**src/rtl/bcd2bin_if.sv**
```systemverilog
// Handshake/data bundle for the sequential BCD-to-binary converter.
// The master issues start/din; the slave returns busy/done/dout/err.
interface bcd2bin_if #(
    parameter int unsigned DIGITS = 3,
    parameter int unsigned BIN_W  = 10
);
    logic                  start;
    logic [4*DIGITS-1:0]   din;
    logic                  busy;
    logic                  done;
    logic [BIN_W-1:0]      dout;
    logic                  err;

    modport master (output start, output din,
                    input  busy,  input  done, input dout, input err);
    modport slave  (input  start, input  din,
                    output busy,  output done, output dout, output err);
endinterface

```
**src/rtl/bcd2bin.sv**
```systemverilog
// Sequential BCD-to-binary converter using reverse double-dabble, one bit per clock.
// Invalid digits (>9) complete immediately with err set and a zero result.
module bcd2bin #(
    parameter int unsigned DIGITS = 3,
    parameter int unsigned BIN_W  = 10
) (
    input  logic       clk,
    input  logic       rst,
    bcd2bin_if.slave   bus
);
    localparam int unsigned BCD_W = 4 * DIGITS;
    localparam int unsigned SR_W  = BCD_W + BIN_W;
    localparam int unsigned CNT_W = (BIN_W > 1) ? $clog2(BIN_W) : 1;

    function automatic longint unsigned pow10(input int unsigned n);
        longint unsigned r;
        r = 1;
        for (int unsigned i = 0; i < n; i++) r = r * 10;
        return r;
    endfunction

    localparam longint unsigned MAX_BCD = pow10(DIGITS) - 1;

    // The largest decimal operand must fit in the binary result.
    generate
        if (BIN_W < 64 && (64'(1) << BIN_W) <= MAX_BCD) begin : g_bad_width
            $error("bcd2bin: BIN_W too small for DIGITS");
        end
    endgenerate

    typedef enum logic {IDLE, SHIFT} state_e;

    state_e            state_q;
    logic [SR_W-1:0]   sr_q;
    logic [SR_W-1:0]   sr_d;
    logic [SR_W-1:0]   shifted;
    logic [CNT_W-1:0]  cnt_q;
    logic              busy_q;
    logic              done_q;
    logic [BIN_W-1:0]  dout_q;
    logic              err_q;
    logic              din_ok_c;

    // One reverse double-dabble step: shift right, then correct each BCD digit >= 8.
    always_comb begin
        shifted = sr_q >> 1;
        sr_d    = shifted;
        for (int d = 0; d < int'(DIGITS); d++) begin
            if (shifted[BIN_W + 4*d +: 4] >= 4'd8)
                sr_d[BIN_W + 4*d +: 4] = shifted[BIN_W + 4*d +: 4] - 4'd3;
        end
    end

    always_comb begin
        din_ok_c = 1'b1;
        for (int d = 0; d < int'(DIGITS); d++) begin
            if (bus.din[4*d +: 4] > 4'd9) din_ok_c = 1'b0;
        end
    end

    always_ff @(posedge clk) begin
        if (rst) begin
            state_q <= IDLE;
            sr_q    <= '0;
            cnt_q   <= '0;
            busy_q  <= 1'b0;
            done_q  <= 1'b0;
            dout_q  <= '0;
            err_q   <= 1'b0;
        end else begin
            done_q <= 1'b0;
            case (state_q)
                IDLE: begin
                    if (bus.start) begin
                        if (din_ok_c) begin
                            sr_q    <= {bus.din, BIN_W'(0)};
                            cnt_q   <= '0;
                            busy_q  <= 1'b1;
                            state_q <= SHIFT;
                        end else begin
                            done_q <= 1'b1;
                            err_q  <= 1'b1;
                            dout_q <= '0;
                        end
                    end
                end
                SHIFT: begin
                    sr_q  <= sr_d;
                    cnt_q <= cnt_q + CNT_W'(1);
                    if (cnt_q == CNT_W'(BIN_W - 1)) begin
                        dout_q  <= sr_d[BIN_W-1:0];
                        err_q   <= 1'b0;
                        done_q  <= 1'b1;
                        busy_q  <= 1'b0;
                        state_q <= IDLE;
                    end
                end
                default: state_q <= IDLE;
            endcase
        end
    end

    assign bus.busy = busy_q;
    assign bus.done = done_q;
    assign bus.dout = dout_q;
    assign bus.err  = err_q;

endmodule

```
**src/flat_wrapper.sv**
```systemverilog
// flat-port wrapper written by rule: the top's interface ports become plain ports
module bcd2bin_flat 
#(
    parameter int unsigned DIGITS = 3,
    parameter int unsigned BIN_W  = 10
)
  (clk, rst, bus_start, bus_din, bus_busy, bus_done, bus_dout, bus_err);
  bcd2bin_if #(.DIGITS(DIGITS), .BIN_W(BIN_W)) bus_i ();
  input  logic clk;
  input  logic rst;
  input wire logic [$bits(bus_i.start)-1:0] bus_start;
  input wire logic [$bits(bus_i.din)-1:0] bus_din;
  output wire logic [$bits(bus_i.busy)-1:0] bus_busy;
  output wire logic [$bits(bus_i.done)-1:0] bus_done;
  output wire logic [$bits(bus_i.dout)-1:0] bus_dout;
  output wire logic [$bits(bus_i.err)-1:0] bus_err;
  assign bus_i.start = bus_start;
  assign bus_i.din = bus_din;
  assign bus_busy = bus_i.busy;
  assign bus_done = bus_i.done;
  assign bus_dout = bus_i.dout;
  assign bus_err = bus_i.err;
  bcd2bin #(.DIGITS(DIGITS), .BIN_W(BIN_W)) u_core (.clk(clk), .rst(rst), .bus(bus_i));
endmodule
```
**config.mk**
```make
export PLATFORM = asap7
export DESIGN_NAME = bcd2bin_flat
export DESIGN_NICKNAME = d
export VERILOG_FILES = /design/src/rtl/bcd2bin_if.sv /design/src/rtl/bcd2bin.sv /design/src/flat_wrapper.sv
export SDC_FILE = /design/constraint.sdc
export NUM_CORES = 1
export LEC_CHECK = 0
export ABC_AREA = 0
export BUFFER_PORTS_ARGS = -buffer_cell BUFx2_ASAP7_75t_R
export CAP_MARGIN = 40
export CORE_MARGIN = 1.2
export CORE_UTILIZATION = 35
export CORNER = TC
export CTS_CLUSTER_DIAMETER = 10
export DETAILED_ROUTE_END_ITERATION = 7
export SLEW_MARGIN = 10
export SYNTH_ARGS = -nofsm -noshare
export SYNTH_HDL_FRONTEND = slang
export SYNTH_SLANG_ARGS = --single-unit
```
**constraint.sdc**
```tcl
# times in ps, capacitances in fF
create_clock -name clk -period 310 [get_ports clk]
set_input_delay 31 -clock clk [delete_from_list [all_inputs] [get_ports clk]]
set_output_delay 31 -clock clk [all_outputs]
set_load 2 [all_outputs]
```
==> impl_metrics.ini, run 1 <==
[final_layout]
n_antenna_cell = 0
area_growth_pct = 12.6
seq_area_um2 = 11.4
final_cell_mix = DFFHQNx1, INVx1, BUFx2
nets = 264
layout_commonest_cell = DFFHQNx1
fin_util_pct = 41.7
multi_input_area_um2 = 14.0
drive_gt1_share_pct = 31.6
n_fill_cell = 414

[synthesis]
synth_top_area_share_pct = 39.7
yosysWarnings = 1
synth_top_area_cell = DFFHQNx1
syn-mean-instance-area_um2 = 0.127
ys_seq_area_share_pct = 39.7
synth_cell_type_count = 28
synth_nets = 240
syn_area_um2 = 28.7
synth-seq-cells = 39
postSynthCellCount = 225
yosys-top-cells-area = DFFHQNx1, OAI21x1, INVx1, OA21x2, NOR2x1

[power_and_ir_drop]
p_int_uw = 202
p_leak_uw = 0.0291
clkPwrFrac_pct = 30.5
swShare_pct = 27.9
power_frac_comb_pct = 13.5
peakVddDrop_mv = 2.33
p_sw_uw = 78.4
powerDensity_nw_per_um2 = 8690
power_frac_seq_pct = 56.1

[timing]
drv_slew = 0
clock.fmax_mhz = 3740
period_minus_slack_ps = 267
skew_ps = 5.44
setup_tns_ps = 0
hold_ws_ps = 8.33
hold_viol_final = 0
worst_pin_slew_ps = 128
rsz0062_at_grt = no
fin_crit_sh_pct = 86.2
setup_viol = 0
relSlewSlack_pct = 60.0

[drt]
wl_m4_um = 31
drt_iter0_drc = 35
firstDrtPassIters = 3
final_antenna_net_count = 0
drc = 0
drt-total-wl_um = 466
top_layer = M5
wirelength_m2_um = 199
num_vias = 1865
wl_m3_um = 221
avgRoutedWirePerCell_um = 1.48
viasPerCell = 5.94

[critical_path]
critPathMaxFanout = 11
arrival_ps = 321
endpoint_kind = register
worst_r2r_endpoint = u_core.bus.dout[0]
required_ps = 363
r2r_cells = 5
timing.rr.start = u_core.state_q
r2r_slack_ps = 43
crit_type = register to register
startpoint_type = register

[status]
status = completed

[clock_tree]
tritoncts = built
clock-sinks = 39
path_clk_slew_ps = 39
clockBufferDepth = 2
cts_htree_levels = 2
cts_hold_repair.buffers = 1
cts_setup_buffers = 0
ctsRootBufferMaster = BUFx2
clock_latency_ps = 54
cts_buffers = 5
post_cts_resized = 0

[worst_hold_path]
hp-class = input port to register
min_from = bus_din[4]
min_path_cells = 4
hold_end = u_core.sr_q[14]

[grt]
grt_pass1_vias = 1799
grt_overflow = 0
grt_pass1_wl_um = 816
gr-usage-all-layers_pct = 4.54
grt_max_degree = 36

[placed_design]
gp_congestion = 0.514
dp_hpwl_um = 336
port_buffers = 27

[floorplanning]
core_um2 = 77.4
dieHeight_um = 11.5
io_pins = 28
dieArea_um2 = 131
die_w_um = 11.5
num_rows = 32
initial_core_util_pct = 37.0

[job]
drv_cap = 0
power by group through the flow:
| stage | combinational, uW | sequential, uW | clock, uW |
|---|---|---|---|
| final | 37.8 | 157 | 85.5 |
| after global routing | 40.4 | 158 | 92.4 |
| after CTS | 38.2 | 157 | 87.9 |
| after detailed placement | 37.9 | 164 | 0 |
| after global placement | 37.9 | 164 | 0 |
| after floorplan | 34.3 | 163 | 0 |
critical path, cell delays in order (launching register included):
cell      delay [ps]
DFFHQNx1          67
BUFx3             35
NOR2x1            22
AND4x1            39
NOR2x1            53
AO32x1            49
area by class of cell:
cell class / count / share of cell area [%]
multi-input cells: 131 / 43.4
repair buffers: 34 / 8.13
clock inverters: 2 / 0.542
well taps: 64 / 5.78
flip-flops and latches: 39 / 35.2
clock buffers: 6 / 1.76
inverters: 38 / 5.15
flip-flops by register name, summed over array words and instances, names as in the netlist:
register         flops
u_core.cnt_q         4
u_core.bus.err       1
u_core.state_q       1
u_core.bus.dout     10
u_core.sr_q         21
u_core.bus.busy      1
u_core.bus.done      1
kinds of logic (layout without fill, tap and decap cells):
| group | count (synthesis) | after routing | synth area share (%) |
|---|---|---|---|
| simple gates | 70 | 70 | 23.0 |
| compound gates | 55 | 55 | 22.6 |
| buf+inv | 55 | 80 | 11.4 |
| flops | 39 | 39 | 39.7 |
| xor+xnor | 6 | 6 | 3.36 |
Yosys cell counts, drive strengths merged:
cell type and instances:
NOR2 15, AND2 1, NOR3 1, OAI22 7, OAI21 22, AND3 12
AO32 4, NAND3 2, AO21 1, OR4 13, OA211 3, XNOR2 5
OR3 12, AND4 1, AOI21 2, BUF 17, OA31 1, OA21 15
OR2 10, XOR2 1, NAND2 2, INV 38, DFFHQN 39, OR5 1
how the worst max path moves through the flow:
stage / start / to / cells past startpoint
after floorplan: u_core.cnt_q[0] / u_core.bus.dout[1] / 5
after global placement: u_core.state_q / u_core.bus.dout[0] / 5
after detailed placement: u_core.state_q / u_core.bus.dout[0] / 5
after CTS: u_core.state_q / u_core.bus.dout[0] / 5
after global routing: u_core.state_q / u_core.bus.dout[0] / 5
final: u_core.state_q / u_core.bus.dout[0] / 5
routing by layer:
metal | vias to the layer above | track usage, %
M1 | 799 | -
M2 | 983 | 10.4
M3 | 68 | 8.63
M4 | 15 | 1.82
M5 | 0 | 1.30
M6 | 0 | 0
M7 | - | 0
per-stage QoR:
stage	power (uW)	cells	instance area (um2)	setup WS (ps)
floorplan	198	225	28.7	81.0
global route	290	314	32.3	29.4
finish	281	314	32.3	42.6
global placement	202	305	31.5	48.7
detailed placement	202	305	31.5	45.8
CTS	283	314	32.3	40.9
Note: power is estimated with default switching activity, not from simulation.
==> run 2, diff against run 1 <==
Clock period 310 ps to 290 ps, I/O delays scaled along.
==> impl_metrics.ini, run 2 (synthesis gave the netlist of run 1 again) <==
[clock_tree]
path_clk_slew_ps = 38
clock-sinks = 39
cts_buffers = 5
clock_latency_ps = 54
tritoncts = built
cts_htree_levels = 2
ctsRootBufferMaster = BUFx2
cts_setup_buffers = 0
clockBufferDepth = 2

[drt]
drt_iter0_drc = 58
viasPerCell = 5.96
avgRoutedWirePerCell_um = 1.52
firstDrtPassIters = 3
drt-total-wl_um = 478
num_vias = 1876
drc = 0
final_antenna_net_count = 0

[timing]
relSlewSlack_pct = 61.3
rsz0062_at_grt = no
hold_viol_final = 0
worst_pin_slew_ps = 124
drv_slew = 0
skew_ps = 5.03
fin_crit_sh_pct = 84.4
clock.fmax_mhz = 4080
setup_viol = 0
period_minus_slack_ps = 245
setup_tns_ps = 0

[floorplanning]
die_w_um = 11.5
num_rows = 32
dieArea_um2 = 131
initial_core_util_pct = 37.0
io_pins = 28
core_um2 = 77.4
dieHeight_um = 11.5

[power_and_ir_drop]
powerDensity_nw_per_um2 = 9360
totalPowerFinal_uw = 303
p_leak_uw = 0.0290
peakVddDrop_mv = 2.49

[critical_path]
slowest_stage = DFFHQNx1
r2r_cells = 4
worst_r2r_endpoint = u_core.bus.dout[0]
crit_type = register to register
timing.rr.start = u_core.cnt_q[0]
max_stage_delay_ps = 76
crit_top_cell = NOR2x1
arrival_ps = 299
critPathMaxFanout = 11
r2r_slack_ps = 45
worstPathCellList = NOR2x1 -> AND4x1 -> NOR2x1 -> AO32x1
startpoint_type = register
required_ps = 345
endpoint_kind = register

[final_layout]
layout_commonest_cell = DFFHQNx1
area_growth_pct = 12.8
final_cell_mix = DFFHQNx1, INVx1, BUFx2
nets = 265
largest_reg_flops = 21
drive_gt1_share_pct = 31.9
stdcell_area_um2 = 32.3
regMostFlops = u_core.sr_q
n_antenna_cell = 0

[grt]
grt_pass1_vias = 1761
gr-usage-all-layers_pct = 4.61
grt_overflow = 0
grt_max_degree = 36
grt_pass1_wl_um = 818

[job]
drv_cap = 0

[worst_hold_path]
hp-class = input port to register
hold_end = u_core.sr_q[14]
min_from = bus_din[4]
min_path_cells = 4

[placed_design]
place_area_um2 = 31.5
dp_hpwl_um = 341
port_buffers = 27
gp_congestion = 0.526

[status]
status = completed
## run 2: power by group
| group | internal, uW | switching [uW] | leakage, uW |
|---|---|---|---|
| Clock | 39.7 | 54.1 | 0.000861 |
| Combinational | 17.1 | 23.4 | 0.0196 |
| Sequential | 164 | 4.81 | 0.00859 |
## run 2: how the worst max path moves through the flow
stage,to,slack [ps],depth (start not counted),start
CTS,u_core.bus.dout[0],44,4,u_core.cnt_q[0]
floorplan,u_core.bus.dout[1],61,5,u_core.cnt_q[0]
finish,u_core.bus.dout[0],45,4,u_core.cnt_q[0]
detailed placement,u_core.bus.dout[0],47,4,u_core.cnt_q[0]
global route,u_core.sr_q[16],37,5,u_core.state_q
global placement,u_core.bus.dout[0],50,4,u_core.cnt_q[0]
## run 2: per-stage QoR
stage	setup WS, ps	hold slack [ps]	instances	util [%]
global placement	49.7	58.2	306	40.7
detailed placement	47.3	58.6	306	40.7
global route	37.5	2.43	315	41.8
finish	45.2	4.45	315	41.8
floorplan	61.0	37.0	225	-
CTS	43.7	3.44	315	41.8
## run 2: critical path: cells and delay by family, from the launching register on
family | cells | cell delay, ps
compound gates | 1 | 50
simple gates | 3 | 120
flops | 1 | 76
## run 2: routing by layer
layer  wire length [um]  GRT usage [%]
M7                    0              0
M6                    0              0
M5                   16           1.45
M4                   28           1.91
M3                  218           8.47
M2                  215           10.7
## run 2: final cells by class
type / instances / area, um2
inverter: 38 / 1.66
sequential: 39 / 11.4
timing repair buffer: 35 / 2.65
clock buffer: 7 / 0.685
fill: 416 / 45.1
tap: 64 / 1.87
multi-input combinational: 131 / 14.0
clock inverter: 1 / 0.0729
## run 2: what timing repair did
item                      4_1_cts  5_1_grt
hold buffers                    1        0
gates resized for setup         0        0
hold endpoints to repair        1        0
==> run 3, diff against run 2 <==
Settings changed: ABC_AREA 0 to 1.
Clock period 290 ps to 250 ps, I/O delays scaled along.
==> impl_metrics.ini, run 3 <==
[grt]
grt_pass1_wl_um = 860
grt_overflow = 0
gr-usage-all-layers_pct = 4.77
use_m2_pct = 11.2
grt_pass1_vias = 1940
grt.m4_usage_pct = 1.30
m3_usage_pct = 8.97
grt_max_degree = 22
top_usage_layer = M2

[clock_tree]
path_clk_slew_ps = 42
clockBufferDepth = 2
post_cts_resized = 0
cts_htree_levels = 2
ctsRootBufferMaster = BUFx2
clock-sinks = 39
clock_latency_ps = 56
cts_buffers = 5
tritoncts = built

[final_layout]
n_antenna_cell = 0
final_cell_mix = BUFx2, AOI21x1, INVx1
final_cells = 362
drive_gt1_share_pct = 25.2
nets = 308
regMostFlops = u_core.sr_q
area_growth_pct = 17.3
largest_reg_flops = 21
fin_util_pct = 42.4
layout_commonest_cell = BUFx2

[synthesis]
synth_nets = 264
yosys-top-cells-area = DFFHQNx1, AOI21x1, NAND2x1, INVx1, NAND3x1
synth-main-ff-cell = DFFHQNx1
ys_seq_area_share_pct = 36.4
syn_area_um2 = 31.2
synth_cell_type_count = 25
synth_top_area_share_pct = 36.4
synth-seq-cells = 39
syn-mean-instance-area_um2 = 0.125
ys_async_sr_fraction_pct = 0
postSynthCellCount = 249
yosysWarnings = 1
synthTopCellsByCount = AOI21x1, INVx1, DFFHQNx1
synth_top_area_cell = DFFHQNx1
synth.most_common_cell = AOI21x1

[drt]
avgRoutedWirePerCell_um = 1.40
num_vias = 2004
viasPerCell = 5.54
drt-total-wl_um = 507
drc = 0
firstDrtPassIters = 3
drt_iter0_drc = 10
final_antenna_net_count = 0

[critical_path]
crit_type = register to register
endpoint_kind = register
critPathMaxFanout = 21
timing.rr.start = u_core.cnt_q[0]
worst_r2r_endpoint = u_core.bus.dout[9]
arrival_ps = 280
startpoint_type = register
r2r_cells = 6
required_ps = 289
r2r_slack_ps = 9

[floorplanning]
initial_core_util_pct = 36.2
dieHeight_um = 11.8
num_rows = 34
io_pins = 28
dieArea_um2 = 140
core_um2 = 86.3
die_w_um = 11.8

[worst_hold_path]
min_from = bus_din[4]
min_path_cells = 4
hp-class = input port to register
hold_end = u_core.sr_q[14]

[timing]
hold_viol_final = 0
timing.final.ws_setup_ps = 9.42
fin_crit_sh_pct = 96.2
worst_pin_slew_ps = 92.9
rsz0062_at_grt = no
drv_slew = 0
setup_viol = 0
clock.fmax_mhz = 4160
skew_ps = 6.05
relSlewSlack_pct = 71.0
period_minus_slack_ps = 241
setup_tns_ps = 0

[placed_design]
placed_cells = 340
dp_hpwl_um = 382
gp_congestion = 0.535
port_buffers = 27
dpl_worst_slack_ps = 11.9

[job]
drv_cap = 0

[power_and_ir_drop]
totalPowerFinal_uw = 363
peakVddDrop_mv = 2.81
p_leak_uw = 0.0317
powerDensity_nw_per_um2 = 9910

[status]
status = completed
run 3: how the worst max path moves through the flow:
stage / from / endpoint / slack, ps / cells past startpoint
finish: u_core.cnt_q[0] / u_core.bus.dout[9] / 9 / 6
global route: u_core.state_q / u_core.sr_q[10] / 2 / 6
CTS: u_core.state_q / u_core.sr_q[6] / 7 / 6
detailed placement: u_core.state_q / u_core.sr_q[10] / 12 / 6
global placement: u_core.state_q / u_core.sr_q[10] / 14 / 6
floorplan: u_core.cnt_q[0] / u_core.bus.dout[1] / 32 / 6
run 3: what timing repair did:
item	in CTS	in global routing
setup buffers	0	1
hold buffers	13	0
endpoints found under the setup margin	0	5
hold endpoints to repair	12	0
run 3: power by group:
group / switching (uW) / internal [uW] / total (uW)
Clock: 65.9 / 41.4 / 107
Sequential: 4.52 / 190 / 195
Combinational: 38.3 / 22.6 / 60.9
run 3: logic make-up after synthesis:
| kind of cell | count (synthesis) | share of synthesized area [%] |
|---|---|---|
| flip-flops | 39 | 36.4 |
| AND/OR/NAND/NOR | 88 | 28.8 |
| buffers and inverters | 56 | 10.3 |
| AO/OA/AOI/OAI | 64 | 23.5 |
| XOR/XNOR | 2 | 1.03 |
run 3: area by class of cell:
class | instances | area (um2)
Inverter | 43 | 1.92
Clock buffer | 6 | 0.569
Fill cell | 458 | 49.6
Tap cell | 68 | 1.98
Multi-Input combinational cell | 154 | 16.6
Sequential cell | 39 | 11.4
Clock inverter | 2 | 0.175
Timing Repair Buffer | 50 | 3.97
run 3: worst max-delay path, cell delays in order, from the launching register on:
cell and delay (ps):
DFFHQNx1 71, NOR2x1 24, NAND2x1 19, OR2x2 28, BUFx6f 27, OR3x1 37, AOI21x1 13
run 3: through the flow:
step	hold slack [ps]	instance area (um2)
2_1_floorplan	29.6	31.2
3_3_place_gp	51.4	34.8
3_5_place_dp	51.1	34.8
4_1_cts	4.20	36.5
5_1_grt	2.80	36.6
6_report	5.92	36.6
run 3: metal layers:
| layer | share of wire, % | wire length, um | up-vias |
|---|---|---|---|
| M7 | 0 | 0 | - |
| M6 | 0 | 0 | 0 |
| M5 | 4.5 | 23 | 0 |
| M4 | 4.9 | 25 | 19 |
| M3 | 46 | 233 | 58 |
| M2 | 44 | 224 | 1055 |
| M1 | - | - | 872 |
